**src/rtl/mqs_axi4_pkg.sv**
```systemverilog
// Shared types for the AXI4 outstanding-transaction limiter: quiesce FSM
// states and the width of the outstanding counters.
package mqs_axi4_pkg;

    localparam int OT_CNT_WIDTH = 8;

    typedef logic [OT_CNT_WIDTH-1:0] ot_cnt_t;

    typedef enum logic [1:0] {
        ST_RUN      = 2'd0,
        ST_DRAIN    = 2'd1,
        ST_QUIESCED = 2'd2
    } ot_state_e;

    function automatic ot_cnt_t ot_limit(input int max_ot);
        return ot_cnt_t'(max_ot);
    endfunction

endpackage

```
**src/rtl/mqs_ot_counter.sv**
```systemverilog
// Outstanding-transaction counter: up on issue, down on completion,
// simultaneous inc/dec cancel, sticky underflow flag on a decrement at zero.
module mqs_ot_counter
    import mqs_axi4_pkg::*;
(
    input  logic    clk,
    input  logic    rst_n,
    input  logic    inc,
    input  logic    dec,
    input  ot_cnt_t max,
    output ot_cnt_t count,
    output logic    at_max,
    output logic    underflow
);

    ot_cnt_t count_reg;
    ot_cnt_t count_next;
    logic    underflow_reg;
    logic    underflow_next;

    always_comb begin
        count_next     = count_reg;
        underflow_next = underflow_reg;
        if (inc && !dec) begin
            // The issue-side gate keeps us below max; the check is a backstop only.
            if (count_reg < max) count_next = count_reg + ot_cnt_t'(1);
        end else if (dec && !inc) begin
            if (count_reg == '0) underflow_next = 1'b1;
            else                 count_next     = count_reg - ot_cnt_t'(1);
        end
    end

    always_ff @(posedge clk or negedge rst_n) begin
        if (!rst_n) begin
            count_reg     <= '0;
            underflow_reg <= 1'b0;
        end else begin
            count_reg     <= count_next;
            underflow_reg <= underflow_next;
        end
    end

    assign count     = count_reg;
    assign at_max    = (count_reg >= max);
    assign underflow = underflow_reg;

endmodule

```
**src/rtl/mqs_axi4_ot_limiter.sv**
```systemverilog
// AXI4 pass-through that caps outstanding writes/reads and can drain to a
// quiesced state; all payloads and the W/B/R channels are combinational.
module mqs_axi4_ot_limiter
    import mqs_axi4_pkg::*;
#(
    parameter int ADDR_WIDTH = 64,
    parameter int DATA_WIDTH = 64,
    parameter int ID_WIDTH   = 8,
    parameter int USER_WIDTH = 1,
    parameter int MAX_WR_OT  = 8,
    parameter int MAX_RD_OT  = 8
) (
    input  logic                    ACLK,
    input  logic                    ARESETn,
    // upstream AW
    input  logic [ID_WIDTH-1:0]     mst_AWID,
    input  logic [ADDR_WIDTH-1:0]   mst_AWADDR,
    input  logic [7:0]              mst_AWLEN,
    input  logic [2:0]              mst_AWSIZE,
    input  logic [1:0]              mst_AWBURST,
    input  logic                    mst_AWLOCK,
    input  logic [3:0]              mst_AWCACHE,
    input  logic [2:0]              mst_AWPROT,
    input  logic [3:0]              mst_AWQOS,
    input  logic [3:0]              mst_AWREGION,
    input  logic [USER_WIDTH-1:0]   mst_AWUSER,
    input  logic                    mst_AWVALID,
    output logic                    mst_AWREADY,
    // upstream W
    input  logic [DATA_WIDTH-1:0]   mst_WDATA,
    input  logic [DATA_WIDTH/8-1:0] mst_WSTRB,
    input  logic                    mst_WLAST,
    input  logic [USER_WIDTH-1:0]   mst_WUSER,
    input  logic                    mst_WVALID,
    output logic                    mst_WREADY,
    // upstream B
    output logic [ID_WIDTH-1:0]     mst_BID,
    output logic [1:0]              mst_BRESP,
    output logic [USER_WIDTH-1:0]   mst_BUSER,
    output logic                    mst_BVALID,
    input  logic                    mst_BREADY,
    // upstream AR
    input  logic [ID_WIDTH-1:0]     mst_ARID,
    input  logic [ADDR_WIDTH-1:0]   mst_ARADDR,
    input  logic [7:0]              mst_ARLEN,
    input  logic [2:0]              mst_ARSIZE,
    input  logic [1:0]              mst_ARBURST,
    input  logic                    mst_ARLOCK,
    input  logic [3:0]              mst_ARCACHE,
    input  logic [2:0]              mst_ARPROT,
    input  logic [3:0]              mst_ARQOS,
    input  logic [3:0]              mst_ARREGION,
    input  logic [USER_WIDTH-1:0]   mst_ARUSER,
    input  logic                    mst_ARVALID,
    output logic                    mst_ARREADY,
    // upstream R
    output logic [ID_WIDTH-1:0]     mst_RID,
    output logic [DATA_WIDTH-1:0]   mst_RDATA,
    output logic [1:0]              mst_RRESP,
    output logic                    mst_RLAST,
    output logic [USER_WIDTH-1:0]   mst_RUSER,
    output logic                    mst_RVALID,
    input  logic                    mst_RREADY,
    // downstream AW
    output logic [ID_WIDTH-1:0]     slv_AWID,
    output logic [ADDR_WIDTH-1:0]   slv_AWADDR,
    output logic [7:0]              slv_AWLEN,
    output logic [2:0]              slv_AWSIZE,
    output logic [1:0]              slv_AWBURST,
    output logic                    slv_AWLOCK,
    output logic [3:0]              slv_AWCACHE,
    output logic [2:0]              slv_AWPROT,
    output logic [3:0]              slv_AWQOS,
    output logic [3:0]              slv_AWREGION,
    output logic [USER_WIDTH-1:0]   slv_AWUSER,
    output logic                    slv_AWVALID,
    input  logic                    slv_AWREADY,
    // downstream W
    output logic [DATA_WIDTH-1:0]   slv_WDATA,
    output logic [DATA_WIDTH/8-1:0] slv_WSTRB,
    output logic                    slv_WLAST,
    output logic [USER_WIDTH-1:0]   slv_WUSER,
    output logic                    slv_WVALID,
    input  logic                    slv_WREADY,
    // downstream B
    input  logic [ID_WIDTH-1:0]     slv_BID,
    input  logic [1:0]              slv_BRESP,
    input  logic [USER_WIDTH-1:0]   slv_BUSER,
    input  logic                    slv_BVALID,
    output logic                    slv_BREADY,
    // downstream AR
    output logic [ID_WIDTH-1:0]     slv_ARID,
    output logic [ADDR_WIDTH-1:0]   slv_ARADDR,
    output logic [7:0]              slv_ARLEN,
    output logic [2:0]              slv_ARSIZE,
    output logic [1:0]              slv_ARBURST,
    output logic                    slv_ARLOCK,
    output logic [3:0]              slv_ARCACHE,
    output logic [2:0]              slv_ARPROT,
    output logic [3:0]              slv_ARQOS,
    output logic [3:0]              slv_ARREGION,
    output logic [USER_WIDTH-1:0]   slv_ARUSER,
    output logic                    slv_ARVALID,
    input  logic                    slv_ARREADY,
    // downstream R
    input  logic [ID_WIDTH-1:0]     slv_RID,
    input  logic [DATA_WIDTH-1:0]   slv_RDATA,
    input  logic [1:0]              slv_RRESP,
    input  logic                    slv_RLAST,
    input  logic [USER_WIDTH-1:0]   slv_RUSER,
    input  logic                    slv_RVALID,
    output logic                    slv_RREADY,
    // control / status
    input  logic                    quiesce_req,
    output logic                    quiesce_ack,
    output logic [7:0]              wr_ot_cnt,
    output logic [7:0]              rd_ot_cnt,
    output logic [1:0]              err_underflow
);

    ot_state_e state_reg;
    ot_state_e state_next;
    logic      quiesce_ack_reg;
    logic      aw_held_reg;
    logic      aw_held_next;
    logic      ar_held_reg;
    logic      ar_held_next;
    logic      aw_allow;
    logic      ar_allow;
    logic      drained;

    // Index 0 tracks writes, index 1 tracks reads.
    logic [1:0] ot_inc;
    logic [1:0] ot_dec;
    logic [1:0] ot_at_max;
    logic [1:0] ot_underflow;
    ot_cnt_t    ot_count [2];
    ot_cnt_t    ot_max_val [2];

    assign slv_AWID     = mst_AWID;
    assign slv_AWADDR   = mst_AWADDR;
    assign slv_AWLEN    = mst_AWLEN;
    assign slv_AWSIZE   = mst_AWSIZE;
    assign slv_AWBURST  = mst_AWBURST;
    assign slv_AWLOCK   = mst_AWLOCK;
    assign slv_AWCACHE  = mst_AWCACHE;
    assign slv_AWPROT   = mst_AWPROT;
    assign slv_AWQOS    = mst_AWQOS;
    assign slv_AWREGION = mst_AWREGION;
    assign slv_AWUSER   = mst_AWUSER;

    assign slv_ARID     = mst_ARID;
    assign slv_ARADDR   = mst_ARADDR;
    assign slv_ARLEN    = mst_ARLEN;
    assign slv_ARSIZE   = mst_ARSIZE;
    assign slv_ARBURST  = mst_ARBURST;
    assign slv_ARLOCK   = mst_ARLOCK;
    assign slv_ARCACHE  = mst_ARCACHE;
    assign slv_ARPROT   = mst_ARPROT;
    assign slv_ARQOS    = mst_ARQOS;
    assign slv_ARREGION = mst_ARREGION;
    assign slv_ARUSER   = mst_ARUSER;

    assign slv_WDATA    = mst_WDATA;
    assign slv_WSTRB    = mst_WSTRB;
    assign slv_WLAST    = mst_WLAST;
    assign slv_WUSER    = mst_WUSER;
    assign slv_WVALID   = mst_WVALID;
    assign mst_WREADY   = slv_WREADY;

    assign mst_BID      = slv_BID;
    assign mst_BRESP    = slv_BRESP;
    assign mst_BUSER    = slv_BUSER;
    assign mst_BVALID   = slv_BVALID;
    assign slv_BREADY   = mst_BREADY;

    assign mst_RID      = slv_RID;
    assign mst_RDATA    = slv_RDATA;
    assign mst_RRESP    = slv_RRESP;
    assign mst_RLAST    = slv_RLAST;
    assign mst_RUSER    = slv_RUSER;
    assign mst_RVALID   = slv_RVALID;
    assign slv_RREADY   = mst_RREADY;

    // A request already presented downstream stays allowed until it handshakes.
    assign aw_allow    = aw_held_reg | (!ot_at_max[0] && state_reg == ST_RUN);
    assign ar_allow    = ar_held_reg | (!ot_at_max[1] && state_reg == ST_RUN);
    assign slv_AWVALID = mst_AWVALID & aw_allow;
    assign mst_AWREADY = slv_AWREADY & aw_allow;
    assign slv_ARVALID = mst_ARVALID & ar_allow;
    assign mst_ARREADY = slv_ARREADY & ar_allow;

    assign aw_held_next = slv_AWVALID ? !slv_AWREADY : aw_held_reg;
    assign ar_held_next = slv_ARVALID ? !slv_ARREADY : ar_held_reg;

    assign ot_inc[0]     = slv_AWVALID & slv_AWREADY;
    assign ot_dec[0]     = slv_BVALID & mst_BREADY;
    assign ot_inc[1]     = slv_ARVALID & slv_ARREADY;
    assign ot_dec[1]     = slv_RVALID & mst_RREADY & slv_RLAST;
    assign ot_max_val[0] = ot_limit(MAX_WR_OT);
    assign ot_max_val[1] = ot_limit(MAX_RD_OT);

    genvar gi;
    generate
        for (gi = 0; gi < 2; gi++) begin : g_ot
            mqs_ot_counter u_ot_counter (
                .clk       (ACLK),
                .rst_n     (ARESETn),
                .inc       (ot_inc[gi]),
                .dec       (ot_dec[gi]),
                .max       (ot_max_val[gi]),
                .count     (ot_count[gi]),
                .at_max    (ot_at_max[gi]),
                .underflow (ot_underflow[gi])
            );
        end
    endgenerate

    assign drained = (ot_count[0] == '0) && (ot_count[1] == '0) &&
                     !aw_held_reg && !ar_held_reg;

    always_comb begin
        state_next = state_reg;
        unique case (state_reg)
            ST_RUN:      if (quiesce_req) state_next = ST_DRAIN;
            ST_DRAIN: begin
                if (!quiesce_req) state_next = ST_RUN;
                else if (drained) state_next = ST_QUIESCED;
            end
            ST_QUIESCED: if (!quiesce_req) state_next = ST_RUN;
            default:     state_next = ST_RUN;
        endcase
    end

    always_ff @(posedge ACLK or negedge ARESETn) begin
        if (!ARESETn) begin
            state_reg       <= ST_RUN;
            quiesce_ack_reg <= 1'b0;
            aw_held_reg     <= 1'b0;
            ar_held_reg     <= 1'b0;
        end else begin
            state_reg       <= state_next;
            quiesce_ack_reg <= (state_next == ST_QUIESCED);
            aw_held_reg     <= aw_held_next;
            ar_held_reg     <= ar_held_next;
        end
    end

    assign quiesce_ack   = quiesce_ack_reg;
    assign wr_ot_cnt     = ot_count[0];
    assign rd_ot_cnt     = ot_count[1];
    assign err_underflow = ot_underflow;

endmodule

```
**config.mk**
```make
export PLATFORM = ihp-sg13g2
export DESIGN_NAME = mqs_axi4_ot_limiter
export DESIGN_NICKNAME = d
export VERILOG_FILES = /design/src/rtl/mqs_axi4_pkg.sv /design/src/rtl/mqs_ot_counter.sv /design/src/rtl/mqs_axi4_ot_limiter.sv
export SDC_FILE = /design/constraint.sdc
export NUM_CORES = 1
export LEC_CHECK = 0
export ABC_AREA = 0
export BUFFER_PORTS_ARGS = -buffer_cell sg13g2_buf_2
export CAP_MARGIN = 40
export CORE_AREA = 20 20 246 249
export DETAILED_ROUTE_END_ITERATION = 8
export DIE_AREA = 0 0 266 269
export SYNTH_ARGS = -nofsm -noshare
export SYNTH_HDL_FRONTEND = slang
export SYNTH_HIERARCHICAL = 1
export SYNTH_SLANG_ARGS = --single-unit
```
**constraint.sdc**
```tcl
create_clock -name ACLK -period 2.1 [get_ports ACLK]
set_input_delay 0.105 -clock ACLK [delete_from_list [all_inputs] [get_ports ACLK]]
set_output_delay 0.105 -clock ACLK [all_outputs]
set_load 0.005 [all_outputs]
```
Word-level counts from Yosys, hierarchy flattened
Cells that the tools add are included.
{"block": "word_totals", "output_inout_bits": 394, "reg_bits": 23, "input_bits": 378, "mem_bits_rw": 0, "romBits": 0, "latchBits": 0, "word_cells": 77, "n_memories": 0}
{"block": "op_classes", "n_addsub": 4, "order_cmp": 4, "shifts": 0, "div": 0, "bitwise": 13, "n_mux": 13, "n_eq_ne": 7, "mul": 0, "n_reduce_logical": 28}
{"cell": "8-bit two-way mux", "count": 8}
{"cell": "8-bit by 1-bit adder with 8-bit output (second input constant)", "count": 2}
{"cell": "8-bit by 4-bit greater-or-equal comparator with 1-bit output (second input constant)", "count": 2}
{"cell": "8-bit zero test", "count": 2}
{"cell": "8-bit by 4-bit < comparator with 1-bit output (second input constant)", "count": 2}
{"cell": "8-bit by 1-bit subtractor with 8-bit output (second input constant)", "count": 2}
{"cell": "3-bit AND reduction", "count": 4}
{"cell": "1-bit zero test", "count": 10}
{"cell": "1-bit AND", "count": 9}
{"cell": "1-bit logical AND", "count": 9}
{"cell": "2-bit two-way mux", "count": 4}
{"cell": "2-bit case mux with 3 select lines", "count": 1}
{"cell": "2-bit == test (second input constant)", "count": 2}
{"cell": "2-bit by 1-bit inequality test with 1-bit output (second input constant)", "count": 2}
{"cell": "2-bit inequality test (second input constant)", "count": 2}
{"cell": "2-bit nonzero test", "count": 2}
{"cell": "2-bit by 1-bit == test with 1-bit output (second input constant)", "count": 1}
{"cell": "2-bit zero test", "count": 1}
{"cell": "1-bit NOT", "count": 2}
{"cell": "1-bit bitwise OR", "count": 2}

Logic depth before layout (Yosys ltp)
Gate-level depths: netlist (run 1).
{"block": "logic_depth", "word_depth": 10, "mapped_depth": 15, "mapped_depth_nobuf": 14}

Modules after synthesis
Netlist (run 1), hierarchy kept.
{"mod": "mqs_axi4_ot_limiter", "cells_per_inst": 409, "instances": 1, "seq_area_each_um2": 196.0, "area_each_um2": 3255.0}
{"mod": "mqs_ot_counter", "cells_per_inst": 88, "instances": 2, "seq_area_each_um2": 440.9, "area_each_um2": 1289.9}

Worst setup path after synthesis (run 1)
No wires, ideal clock.
{"block": "synth_path", "path_kind": "register -> register", "start": "reg g_ot[0].u_ot_counter.count_reg[4]", "end": "reg g_ot[0].u_ot_counter.count_reg[7]", "path_stages_with_launch": 15, "setup_time_ns": 0.126, "path_slack_ns": 0.173, "period_less_slack_ns": 1.927, "arrival_time_ns": 1.802, "n_path_buf": 1, "required_time_ns": 1.974, "path_cell_list": "dfrbpq_1 > buf_4 > a22oi_1 > a221oi_1 > o21ai_1 > inv_1 > nor3_2 > o21ai_1 > nor2_1 > nor2b_1 > and4_2 > and3_2 > a22oi_1 > nand2_1 > nand3_1"}
{"block": "synth_via", "elab_chain_len": 10, "elab_cells_between_ends": 21, "classes_between": "add/sub (2); order compare (2); eq/ne (2); mux (4); bitwise (3); reduce/logical (8)"}
{"item": "from (decl)", "line_no": "mqs_ot_counter.sv:16", "rtl": "ot_cnt_t count_reg;"}
{"item": "from (signal assigned)", "line_no": "mqs_ot_counter.sv:38", "rtl": "count_reg <= count_next;"}
{"item": "8-bit by 4-bit greater-or-equal comparator with 1-bit output (*)", "line_no": "mqs_ot_counter.sv:44", "rtl": "assign at_max = (count_reg >= max);"}
{"item": "named net ot_at_max[0]", "line_no": "mqs_axi4_ot_limiter.sv:135", "rtl": "logic [1:0] ot_at_max;"}
{"item": "1-bit zero test (*)", "line_no": "mqs_axi4_ot_limiter.sv:186", "rtl": "assign aw_allow = aw_held_reg | (!ot_at_max[0] && state_reg == ST_RUN);"}
{"item": "1-bit logical AND (*)", "line_no": "mqs_axi4_ot_limiter.sv:186"}
{"item": "1-bit bitwise OR (*)", "line_no": "mqs_axi4_ot_limiter.sv:186"}
{"item": "1-bit AND (*)", "line_no": "mqs_axi4_ot_limiter.sv:188", "rtl": "assign slv_AWVALID = mst_AWVALID & aw_allow;"}
{"item": "1-bit AND (*)", "line_no": "mqs_axi4_ot_limiter.sv:196", "rtl": "assign ot_inc[0] = slv_AWVALID & slv_AWREADY;"}
{"item": "named net ot_inc[0]", "line_no": "mqs_axi4_ot_limiter.sv:133", "rtl": "logic [1:0] ot_inc;"}
{"item": "1-bit zero test", "line_no": "mqs_ot_counter.sv:27", "rtl": "end else if (dec && !inc) begin"}
{"item": "1-bit logical AND", "line_no": "mqs_ot_counter.sv:27"}
{"item": "2-bit nonzero test (no line)"}
{"item": "3-bit AND reduction (no line)"}
The timed path passes the listed nets; every way through them passes the cells marked *. The select of a mux whose other input is x is not followed.
A chain may end at the register's enable or synchronous reset.

Worst setup path after layout (run 1)
{"block": "layout_path", "start": "reg g_ot[1].u_ot_counter.count_reg[3]", "end": "reg g_ot[1].u_ot_counter.count_reg[7]"}
{"block": "layout_via", "elab_chain_len": 10, "elab_cells_between_ends": 21, "classes_between": "add/sub (2); order compare (2); eq/ne (2); mux (4); bitwise (3); reduce/logical (8)"}
{"item": "from (decl)", "line_no": "mqs_ot_counter.sv:16"}
{"item": "from (signal assigned)", "line_no": "mqs_ot_counter.sv:38"}
{"item": "8-bit by 4-bit greater-or-equal comparator with 1-bit output (*)", "line_no": "mqs_ot_counter.sv:44"}
{"item": "named net ot_at_max[1]", "line_no": "mqs_axi4_ot_limiter.sv:135"}
{"item": "1-bit zero test (*)", "line_no": "mqs_axi4_ot_limiter.sv:187", "rtl": "assign ar_allow = ar_held_reg | (!ot_at_max[1] && state_reg == ST_RUN);"}
{"item": "1-bit logical AND (*)", "line_no": "mqs_axi4_ot_limiter.sv:187"}
{"item": "1-bit bitwise OR (*)", "line_no": "mqs_axi4_ot_limiter.sv:187"}
{"item": "1-bit AND (*)", "line_no": "mqs_axi4_ot_limiter.sv:190", "rtl": "assign slv_ARVALID = mst_ARVALID & ar_allow;"}
{"item": "1-bit AND (*)", "line_no": "mqs_axi4_ot_limiter.sv:198", "rtl": "assign ot_inc[1] = slv_ARVALID & slv_ARREADY;"}
{"item": "named net ot_inc[1]", "line_no": "mqs_axi4_ot_limiter.sv:133"}
{"item": "1-bit zero test", "line_no": "mqs_ot_counter.sv:27"}
{"item": "1-bit logical AND", "line_no": "mqs_ot_counter.sv:27"}
{"item": "2-bit nonzero test (no line)"}
{"item": "3-bit AND reduction (no line)"}
Marks and branches as above.

==> tab_implementation.tex, run 1 <==
\begin{tabular}{lr}
\hline
Metric & Value \\
\hline
\multicolumn{2}{l}{\textbf{Run status}} \\
Status & complete, no violations \\
\multicolumn{2}{l}{\textbf{Placement}} \\
IO buf count & 39 \\
Post-detailed-placement half-perimeter wirelength & 36.2 mm \\
Dpl ws & 0.192 ns \\
Gp weighted congestion & 0.791 \\
\multicolumn{2}{l}{\textbf{Min path}} \\
Worst Hold Class & input pin to register \\
Worst Hold Depth & 3 \\
\multicolumn{2}{l}{\textbf{Timing}} \\
Setup tns final & 0 ns \\
Maximum clock skew at final layout & 0.00145 ns \\
Tcrit/Tclk final & 0.904 \\
Final setup violating endpoints & 0 \\
Final worst path period need & 1.90 ns \\
RSZ-0062 raised after global routing & false \\
Slew headroom & 0.883 \\
Worst-Margin Slew & 0.294 ns \\
Number of max-fanout violations in the final report & 0 \\
Max-slew violation count & 0 \\
Post-layout worst setup margin & 0.202 ns \\
Hold Vio Cnt, Final & 0 \\
Timing-limited maximum frequency & 527 MHz \\
\multicolumn{2}{l}{\textbf{Floorplan}} \\
TAP cells & 0 \\
Initial cell density of the core & 0.116 \\
Number of I/O pins & 772 \\
Vertical die dimension & 269 µm \\
Die outline width & 266 µm \\
Die area & 71600 µm² \\
Area of the core region & 50300 µm² \\
Rows & 59 \\
\multicolumn{2}{l}{\textbf{CTS}} \\
Maximum count of clock buffers along a single path & 2 \\
Master cell of the clock root buffer & buf\_8 \\
CTS tree & done \\
Number of hold buffers added after cts & 0 \\
H-tree Lvls & 2 \\
TritonCTS Buffers & 5 \\
Source-to-sink clock delay at the later pin of the worst-skew pair & 0.14 ns \\
Worst-path clk slew & 0.03 ns \\
Count of clock tree sinks & 22 \\
\multicolumn{2}{l}{\textbf{Detailed routing}} \\
Routed wire length on Metal3 & 19.2 mm \\
DRC violation count after routing & 0 \\
Violation count after the first detailed-routing iteration & 173 \\
Via density per instance & 7.66 \\
Final antenna-violating net count & 0 \\
Total detailed-routing wirelength & 38.6 mm \\
Detailed-routing wirelength on Metal2 & 17.2 mm \\
Routed length on Metal4 & 2.09 mm \\
Number of detailed-route iterations in the first pass & 4 \\
Vias & 2321 \\
Average wire length per cell after detail routing & 127 µm \\
Highest layer used for signal routing & Metal5 \\
\multicolumn{2}{l}{\textbf{Finish}} \\
Number of fillers in the final layout & 3885 \\
Number of antenna repair diodes & 0 \\
Proportion of layout cells with a drive suffix above 1 & 0.198 \\
Max reg flops & 16 \\
Area added between synthesis and finish & -34.6\% \\
Nets@finish & 681 \\
\multicolumn{2}{l}{\textbf{Worst setup path}} \\
Depth of the critical timing path with buffers and inverters included & 13 \\
Crit path max-delay cell type & and4\_2 \\
Critical path arrival & 1.92 ns \\
Most prevalent standard cell on the critical path & o21ai\_1 \\
CP Cell Sequence & o21ai\_1 -> a221oi\_1 -> o21ai\_1 -> inv\_1 -> nor3\_2 -> o21ai\_1 -> nor2\_1 -> nor2b\_2 -> and4\_2 -> and3\_2 -> a22oi\_1 -> nand2\_1 -> nand3\_1 \\
Maximum fanout along the worst path & 5 \\
Category of the worst setup path capture point & register \\
Category of cells accounting for the largest share of critical-path delay & simple AND/OR/NAND/NOR gates \\
Number of cells on the worst reg-to-reg path & 13 \\
Number of buffer and inverter stages on the critical path & 1 \\
Critical path class & register to register \\
Worst path required time & 2.12 ns \\
Crit start category & register \\
Slowest cell delay on critical path & 0.23 ns \\
\multicolumn{2}{l}{\textbf{Yosys}} \\
Count of mapped cells out of synthesis & 585 \\
Average cell area after synthesis & 9.97 µm² \\
Cell taking the most area after synthesis & buf\_1 \\
Number of warnings reported in the yosys synthesis log & 5 \\
Count of different cell masters after synthesis & 34 \\
Synth top area cells & buf\_1, dfrbpq\_1, nand2b\_1, o21ai\_1, xnor2\_1 \\
Sequential-to-total area share from yosys stat & 0.185 \\
Register bit total from synthesis & 22 \\
Synth top area share & 0.461 \\
Post-Synthesis Cell Area & 5840 µm² \\
\multicolumn{2}{l}{\textbf{Power and ir drop}} \\
Total power divided by cell area & 483 nW/µm² \\
Worst-case vdd ir drop & 0.00348 V \\
Leakage power & 2900 nW \\
\multicolumn{2}{l}{\textbf{Global route}} \\
Global route total overflow & 0 \\
Number of global-route vias before repair & 2316 \\
Overall fraction of global-route tracks in use & 0.0675 \\
First-pass GRT wire length & 44.3 mm \\
Largest net degree at the start of global routing & 9 \\
Antenna violations before repair & 0 \\
\multicolumn{2}{l}{\textbf{Flow run}} \\
Maximum Capacitance Violations & 0 \\
\hline
\end{tabular}
-- per-stage QoR --
| stage | cell area, µm² | cells | hold WS, ns | power (mW) | utilization |
|---|---|---|---|---|---|
| detailed placement | 3680 | 296 | 0.210 | 1.55 | 0.0732 |
| global route | 3810 | 303 | 0.152 | 1.96 | 0.0758 |
| CTS | 3810 | 303 | 0.146 | 1.85 | 0.0757 |
| global placement | 3680 | 296 | 0.210 | 1.54 | 0.0732 |
| floorplan | 6040 | 613 | 0.200 | 1.55 | - |
| finish | 3810 | 303 | 0.154 | 1.84 | 0.0758 |
-- worst paths after layout --
| path | slack, ns | endpoint | startpoint |
|---|---|---|---|
| setup / recovery | 0.20 | g_ot[1].u_ot_counter/count[7] | g_ot[1].u_ot_counter/count[3] |
| hold reg to reg | 0.29 | g_ot[0].u_ot_counter/underflow | g_ot[0].u_ot_counter/underflow |
| max in group asynchronous | 1.45 | g_ot[1].u_ot_counter/count[1] | ARESETn |
| min in group asynchronous | 0.21 | g_ot[0].u_ot_counter/underflow | ARESETn |
| setup reg to reg | 0.20 | g_ot[1].u_ot_counter/count[7] | g_ot[1].u_ot_counter/count[3] |
| hold / removal | 0.15 | state_reg[0] | quiesce_req |
-- cell usage in the layout (no fill, tap or decap) --
cell type / count
and3_2: 2
a21oi_1: 11
nor3_1: 5
nand2b_1: 23
and4_1: 1
buf_8: 5
nor4_2: 5
o21ai_1: 19
and4_2: 2
tielo: 28
and2_1: 10
buf_2: 39
a22oi_1: 8
nand3b_1: 6
dfrbpq_1: 22
nor2_1: 15
xnor2_1: 10
nor2b_2: 3
a21o_1: 10
nand3_1: 4
inv_1: 18
and3_1: 1
or4_2: 2
tiehi: 2
mux2_1: 2
nor3_2: 2
nor4_1: 4
buf_1: 23
a221oi_1: 4
nor2b_1: 8
nand2_1: 6
nand4_1: 3
-- cell type report --
class | count | area [µm²] | share of cell area
clock inverter | 2 | 10.9 | 0.00285
tie | 30 | 218 | 0.0571
inverter | 16 | 87.1 | 0.0228
multi-input combinational | 166 | 1780 | 0.467
timing repair buffer | 62 | 521 | 0.137
sequential | 22 | 1080 | 0.283
clock buffer | 5 | 118 | 0.0309
-- cell usage after synthesis, drive strengths merged --
cell type,number
nand2,6
nor2b,11
nor2,15
a221oi,4
nand2b,23
a21oi,11
nand3,4
dfrbpq,22
mux2,2
a22oi,8
and2,10
buf,379
and4,3
or4,2
nand4,3
inv,16
tielo,1
xnor2,10
tiehi,1
and3,3
nand3b,6
nor4,9
a21o,10
o21ai,19
nor3,7
-- cell families after synthesis --
family                    Yosys count  share of synthesized area
AOI/OAI and AO/OA                  52                     0.0932
xor gates and xnor gates           10                     0.0249
other                               2                    0.00249
DFF                                22                      0.185
and+or+nand+nor                   102                      0.180
muxes                               2                    0.00622
buffers and inverters             395                      0.508
-- worst min-delay path, delay by kind of cell --
kind | cells | cell delay (ns)
buf+inv | 1 | 0.08
compound gates | 1 | 0.03
simple gates | 1 | 0.05
-- per-layer routing --
layer,vias up,GRT usage
Metal1,916,-
Metal4,6,0.0163
Metal2,1223,0.134
Metal5,-,0.00112
Metal3,176,0.121
-- timing repair --
| item | CTS | global route |
|---|---|---|
| setup endpoints to repair | 0 | 2 |
| resized for setup | 0 | 1 |
| setup buffers | 0 | 0 |
-- power breakdown --
part	internal (mW)	switching (mW)
registers	0.759	0.0927
logic	0.328	0.369
clock network	0.178	0.112
Note: power is estimated with default switching activity, not from simulation.
==> run 2, diff against run 1 <==
--- a/config.mk
+++ b/config.mk
@@ -7,11 +7,10 @@
 export LEC_CHECK = 0
 export ABC_AREA = 0
 export BUFFER_PORTS_ARGS = -buffer_cell sg13g2_buf_2
-export CAP_MARGIN = 40
-export CORE_AREA = 20 20 246 249
+export CAP_MARGIN = 20
+export CORE_AREA = 20 20 244 247
 export DETAILED_ROUTE_END_ITERATION = 8
-export DIE_AREA = 0 0 266 269
+export DIE_AREA = 0 0 264 267
 export SYNTH_ARGS = -nofsm -noshare
 export SYNTH_HDL_FRONTEND = slang
-export SYNTH_HIERARCHICAL = 1
 export SYNTH_SLANG_ARGS = --single-unit
==> constraint.sdc (replaced) <==
create_clock -name ACLK -period 1.6 [get_ports ACLK]
set_input_delay 0.08 -clock ACLK [delete_from_list [all_inputs] [get_ports ACLK]]
set_output_delay 0.08 -clock ACLK [all_outputs]
set_load 0.005 [all_outputs]
==> tab_implementation.tex, run 2 <==
\begin{tabular}{lr}
\hline
Metric & Value \\
\hline
\multicolumn{2}{l}{\textbf{Timing}} \\
Number of max-fanout violations in the final report & 0 (unchanged) \\
Tcrit/Tclk final & 0.789 (-0.114) \\
Final Hold Slack & 0.0982 ns (-0.0555 ns) \\
Maximum clock skew at final layout & 0.00371 ns (+0.00226 ns) \\
Timing-limited maximum frequency & 792 MHz (+50\%) \\
Setup tns final & 0 ns (unchanged) \\
Final setup violating endpoints & 0 (unchanged) \\
Final worst path period need & 1.26 ns (-0.635 ns) \\
RSZ-0062 raised after global routing & false \\
Slew headroom & 0.888 (+0.00489) \\
Hold Vio Cnt, Final & 0 (unchanged) \\
Max-slew violation count & 0 (unchanged) \\
Worst-Margin Slew & 0.282 ns (-0.0123 ns) \\
\multicolumn{2}{l}{\textbf{Power and ir drop}} \\
Fraction of power consumed by combinational cells & 0.276 (-0.102) \\
Int Power & 1.57 mW (+24\%) \\
Total net switching power & 642 µW (+12\%) \\
Clock network fraction of total power & 0.170 (+0.011) \\
Switching share of power & 0.289 (-0.0217) \\
Sequential share of power & 0.554 (+0.091) \\
Worst-case vdd ir drop & 0.00296 V (-15\%) \\
Total power divided by cell area & 803 nW/µm² (+66\%) \\
Leakage power & 2950 nW (+1.5\%) \\
\multicolumn{2}{l}{\textbf{CTS}} \\
Maximum count of clock buffers along a single path & 2 (unchanged) \\
Post-CTS setup buffer count & 0 (unchanged) \\
Master cell of the clock root buffer & buf\_8 \\
Source-to-sink clock delay at the later pin of the worst-skew pair & 0.14 ns (about the same) \\
Count of clock tree sinks & 22 (unchanged) \\
Worst-path clk slew & 0.03 ns (about the same) \\
Quantity of gates resized following cts & 0 (unchanged) \\
TritonCTS Buffers & 5 (unchanged) \\
H-tree Lvls & 2 (unchanged) \\
Number of hold buffers added after cts & 0 (unchanged) \\
CTS tree & done \\
\multicolumn{2}{l}{\textbf{Detailed routing}} \\
Total detailed-routing wirelength & 26.3 mm (-32\%) \\
Number of detailed-route iterations in the first pass & 3 (-1) \\
Violation count after the first detailed-routing iteration & 90 (-48\%) \\
Vias & 1653 (-29\%) \\
Via density per instance & 9.13 (+19\%) \\
DRC violation count after routing & 0 (unchanged) \\
Average wire length per cell after detail routing & 146 µm (+14\%) \\
Final antenna-violating net count & 0 (unchanged) \\
\multicolumn{2}{l}{\textbf{Placement}} \\
Post-detailed-placement half-perimeter wirelength & 24.0 mm (-34\%) \\
IO buf count & 39 (unchanged) \\
Placed cell area & 2630 µm² (-28\%) \\
Gp weighted congestion & 0.652 (-18\%) \\
\multicolumn{2}{l}{\textbf{Worst setup path}} \\
RR Startpoint & g\_ot[0].u\_ot\_counter.count[3] \\
Worst path required time & 1.62 ns (-0.50 ns) \\
Maximum fanout along the worst path & 8 (+3) \\
Critical path class & register to register \\
Crit start category & register \\
Category of the worst setup path capture point & register \\
FF-to-FF setup slack & 0.34 ns (+0.13 ns) \\
Critical path arrival & 1.28 ns (-0.64 ns) \\
CP Cell Sequence & or3\_2 -> nor4\_2 -> nor2\_1 -> a21oi\_2 -> nor4\_1 -> xnor2\_1 \\
Crit path max-delay cell type & dfrbpq\_1 \\
Slowest cell delay on critical path & 0.25 ns (+0.02 ns) \\
End of the worst register-to-register path & g\_ot[0].u\_ot\_counter.count[6] \\
Number of cells on the worst reg-to-reg path & 6 (-7) \\
\multicolumn{2}{l}{\textbf{Finish}} \\
Proportion of layout cells with a drive suffix above 1 & 0.331 (+0.133) \\
Number of antenna repair diodes & 0 (unchanged) \\
Commonest cells after routing, fill and taps aside & buf\_2, dfrbpq\_1, nor2\_1 \\
Most common library cell in the layout ignoring fill and taps & buf\_2 \\
Post-route design area & 2760 µm² (-28\%) \\
Nets@finish & 559 (-18\%) \\
Area added between synthesis and finish & -44.4\% \\
Max reg flops & 16 (unchanged) \\
\multicolumn{2}{l}{\textbf{Yosys}} \\
Synth top area share & 0.545 (+0.0831) \\
Post-Synthesis Cell Area & 4970 µm² (-15\%) \\
Count of mapped cells out of synthesis & 506 (-14\%) \\
Syn\_nets & 884 \\
Count of different cell masters after synthesis & 28 (-18\%) \\
Cell taking the most area after synthesis & buf\_1 \\
Most instantiated flip-flop cell in the synthesis netlist & dfrbpq\_1 \\
Sequential-to-total area share from yosys stat & 0.217 (+0.0321) \\
Average cell area after synthesis & 9.83 µm² (-1.5\%) \\
Most frequent cells after synthesis & buf\_1, dfrbpq\_1, nor2\_1 \\
Most common cell in the netlist & buf\_1 \\
Register bit total from synthesis & 22 (unchanged) \\
Number of warnings reported in the yosys synthesis log & 1 (-4) \\
Synth top area cells & buf\_1, dfrbpq\_1, xnor2\_1, nor2\_1, xor2\_1 \\
\multicolumn{2}{l}{\textbf{Floorplan}} \\
Initial cell density of the core & 0.0997 (-0.0163) \\
Die area & 70500 µm² (-1.5\%) \\
Area of the core region & 49900 µm² (-0.85\%) \\
Rows & 59 (unchanged) \\
Die outline width & 264 µm (-0.75\%) \\
Number of I/O pins & 772 (unchanged) \\
TAP cells & 0 (unchanged) \\
Vertical die dimension & 267 µm (-0.74\%) \\
\multicolumn{2}{l}{\textbf{Min path}} \\
End point of the most critical hold path & aw\_held\_reg \\
Worst Hold Class & input pin to register \\
Beginning of the worst hold path & slv\_AWREADY \\
Worst Hold Depth & 2 (-1) \\
\multicolumn{2}{l}{\textbf{Run status}} \\
Status & complete, no violations \\
\multicolumn{2}{l}{\textbf{Flow run}} \\
Maximum Capacitance Violations & 0 (unchanged) \\
\multicolumn{2}{l}{\textbf{Global route}} \\
Metal2 demand-to-capacity share in global routing & 0.0874 (-0.0465) \\
Antenna violations before repair & 0 (unchanged) \\
Global route total overflow & 0 (unchanged) \\
Fraction of Metal4 tracks used by global routing & 0.0157 (-0.000649) \\
Overall fraction of global-route tracks in use & 0.0466 (-0.0209) \\
Most Crowded Layer GR & Metal2 \\
Largest net degree at the start of global routing & 9 (unchanged) \\
Number of global-route vias before repair & 1843 (-20\%) \\
Metal3 layer usage reported by global route & 0.0842 (-0.0365) \\
First-pass GRT wire length & 31.0 mm (-30\%) \\
\hline
\end{tabular}
==> run 2: cell types whose count changed in the layout (fill, tap and decap cells not counted), moves of 4 or more <==
| cell | previous run | this run |
|---|---|---|
| a21o_1 | 10 | 0 |
| a21oi_1 | 11 | 7 |
| a221oi_1 | 4 | 0 |
| a22oi_1 | 8 | 0 |
| and2_1 | 10 | 3 |
| buf_1 | 23 | 1 |
| inv_1 | 18 | 8 |
| nand2b_1 | 23 | 5 |
| o21ai_1 | 19 | 7 |
| tielo | 28 | 0 |
| xor2_1 | 0 | 7 |
==> run 2: worst max-delay path by stage <==
stage | to | startpoint | depth (start not counted) | slack [ns]
6_report | g_ot[0].u_ot_counter.count[6] | g_ot[0].u_ot_counter.count[3] | 6 | 0.34
5_1_grt | quiesce_ack | g_ot[1].u_ot_counter.count[5] | 6 | 0.23
4_1_cts | g_ot[0].u_ot_counter.count[6] | g_ot[0].u_ot_counter.count[3] | 6 | 0.32
3_5_place_dp | g_ot[0].u_ot_counter.count[6] | g_ot[0].u_ot_counter.count[3] | 6 | 0.34
3_3_place_gp | g_ot[0].u_ot_counter.count[3] | g_ot[0].u_ot_counter.count[3] | 6 | 0.36
2_1_floorplan | g_ot[0].u_ot_counter.count[3] | g_ot[0].u_ot_counter.count[3] | 6 | 0.48
==> run 2: final cells by class <==
cell class / count / area, µm²
repair buffers: 41 / 370
clock buffers: 5 / 118
inverters: 6 / 32.7
clock inverters: 2 / 10.9
flip-flops and latches: 22 / 1080
multi-input cells: 105 / 1150
fillers: 3845 / 47100
==> run 2: layer usage <==
layer	part of all wire	routed length, µm
Metal4	0.070	1840
Metal5	0.0025	66
Metal2	0.43	11300
Metal3	0.50	13200
==> run 2: power groups by stage <==
stage	clock, mW	combinational [mW]	sequential [mW]
6_report	0.377	0.612	1.23
5_1_grt	0.408	0.688	1.26
4_1_cts	0.384	0.633	1.23
3_5_place_dp	0	0.631	1.23
3_3_place_gp	0	0.632	1.23
2_1_floorplan	0	0.546	1.19
==> run 2: cells by family after synthesis <==
kind of cell	Yosys count	synth area share
AO/OA/AOI/OAI	17	0.0343
flip-flops	22	0.217
AND/OR/NAND/NOR	71	0.147
XOR/XNOR	15	0.0438
buffers and inverters	379	0.551
multiplexers	2	0.00730
==> run 2: worst max-delay path: cells and delay by family (launching register included) <==
| kind | cells | cell delay (ns) |
|---|---|---|
| DFF | 1 | 0.25 |
| AOI/OAI and AO/OA | 1 | 0.19 |
| and+or+nand+nor | 4 | 0.61 |
| xor gates and xnor gates | 1 | 0.10 |
==> run 2: per-stage QoR <==
stage | std cells | util | total power [mW] | setup slack [ns]
6_report | 181 | 0.0554 | 2.22 | 0.337
5_1_grt | 181 | 0.0554 | 2.36 | 0.231
4_1_cts | 181 | 0.0554 | 2.25 | 0.321
3_5_place_dp | 174 | 0.0528 | 1.87 | 0.341
3_3_place_gp | 174 | 0.0528 | 1.86 | 0.361
2_1_floorplan | 506 | - | 1.74 | 0.478
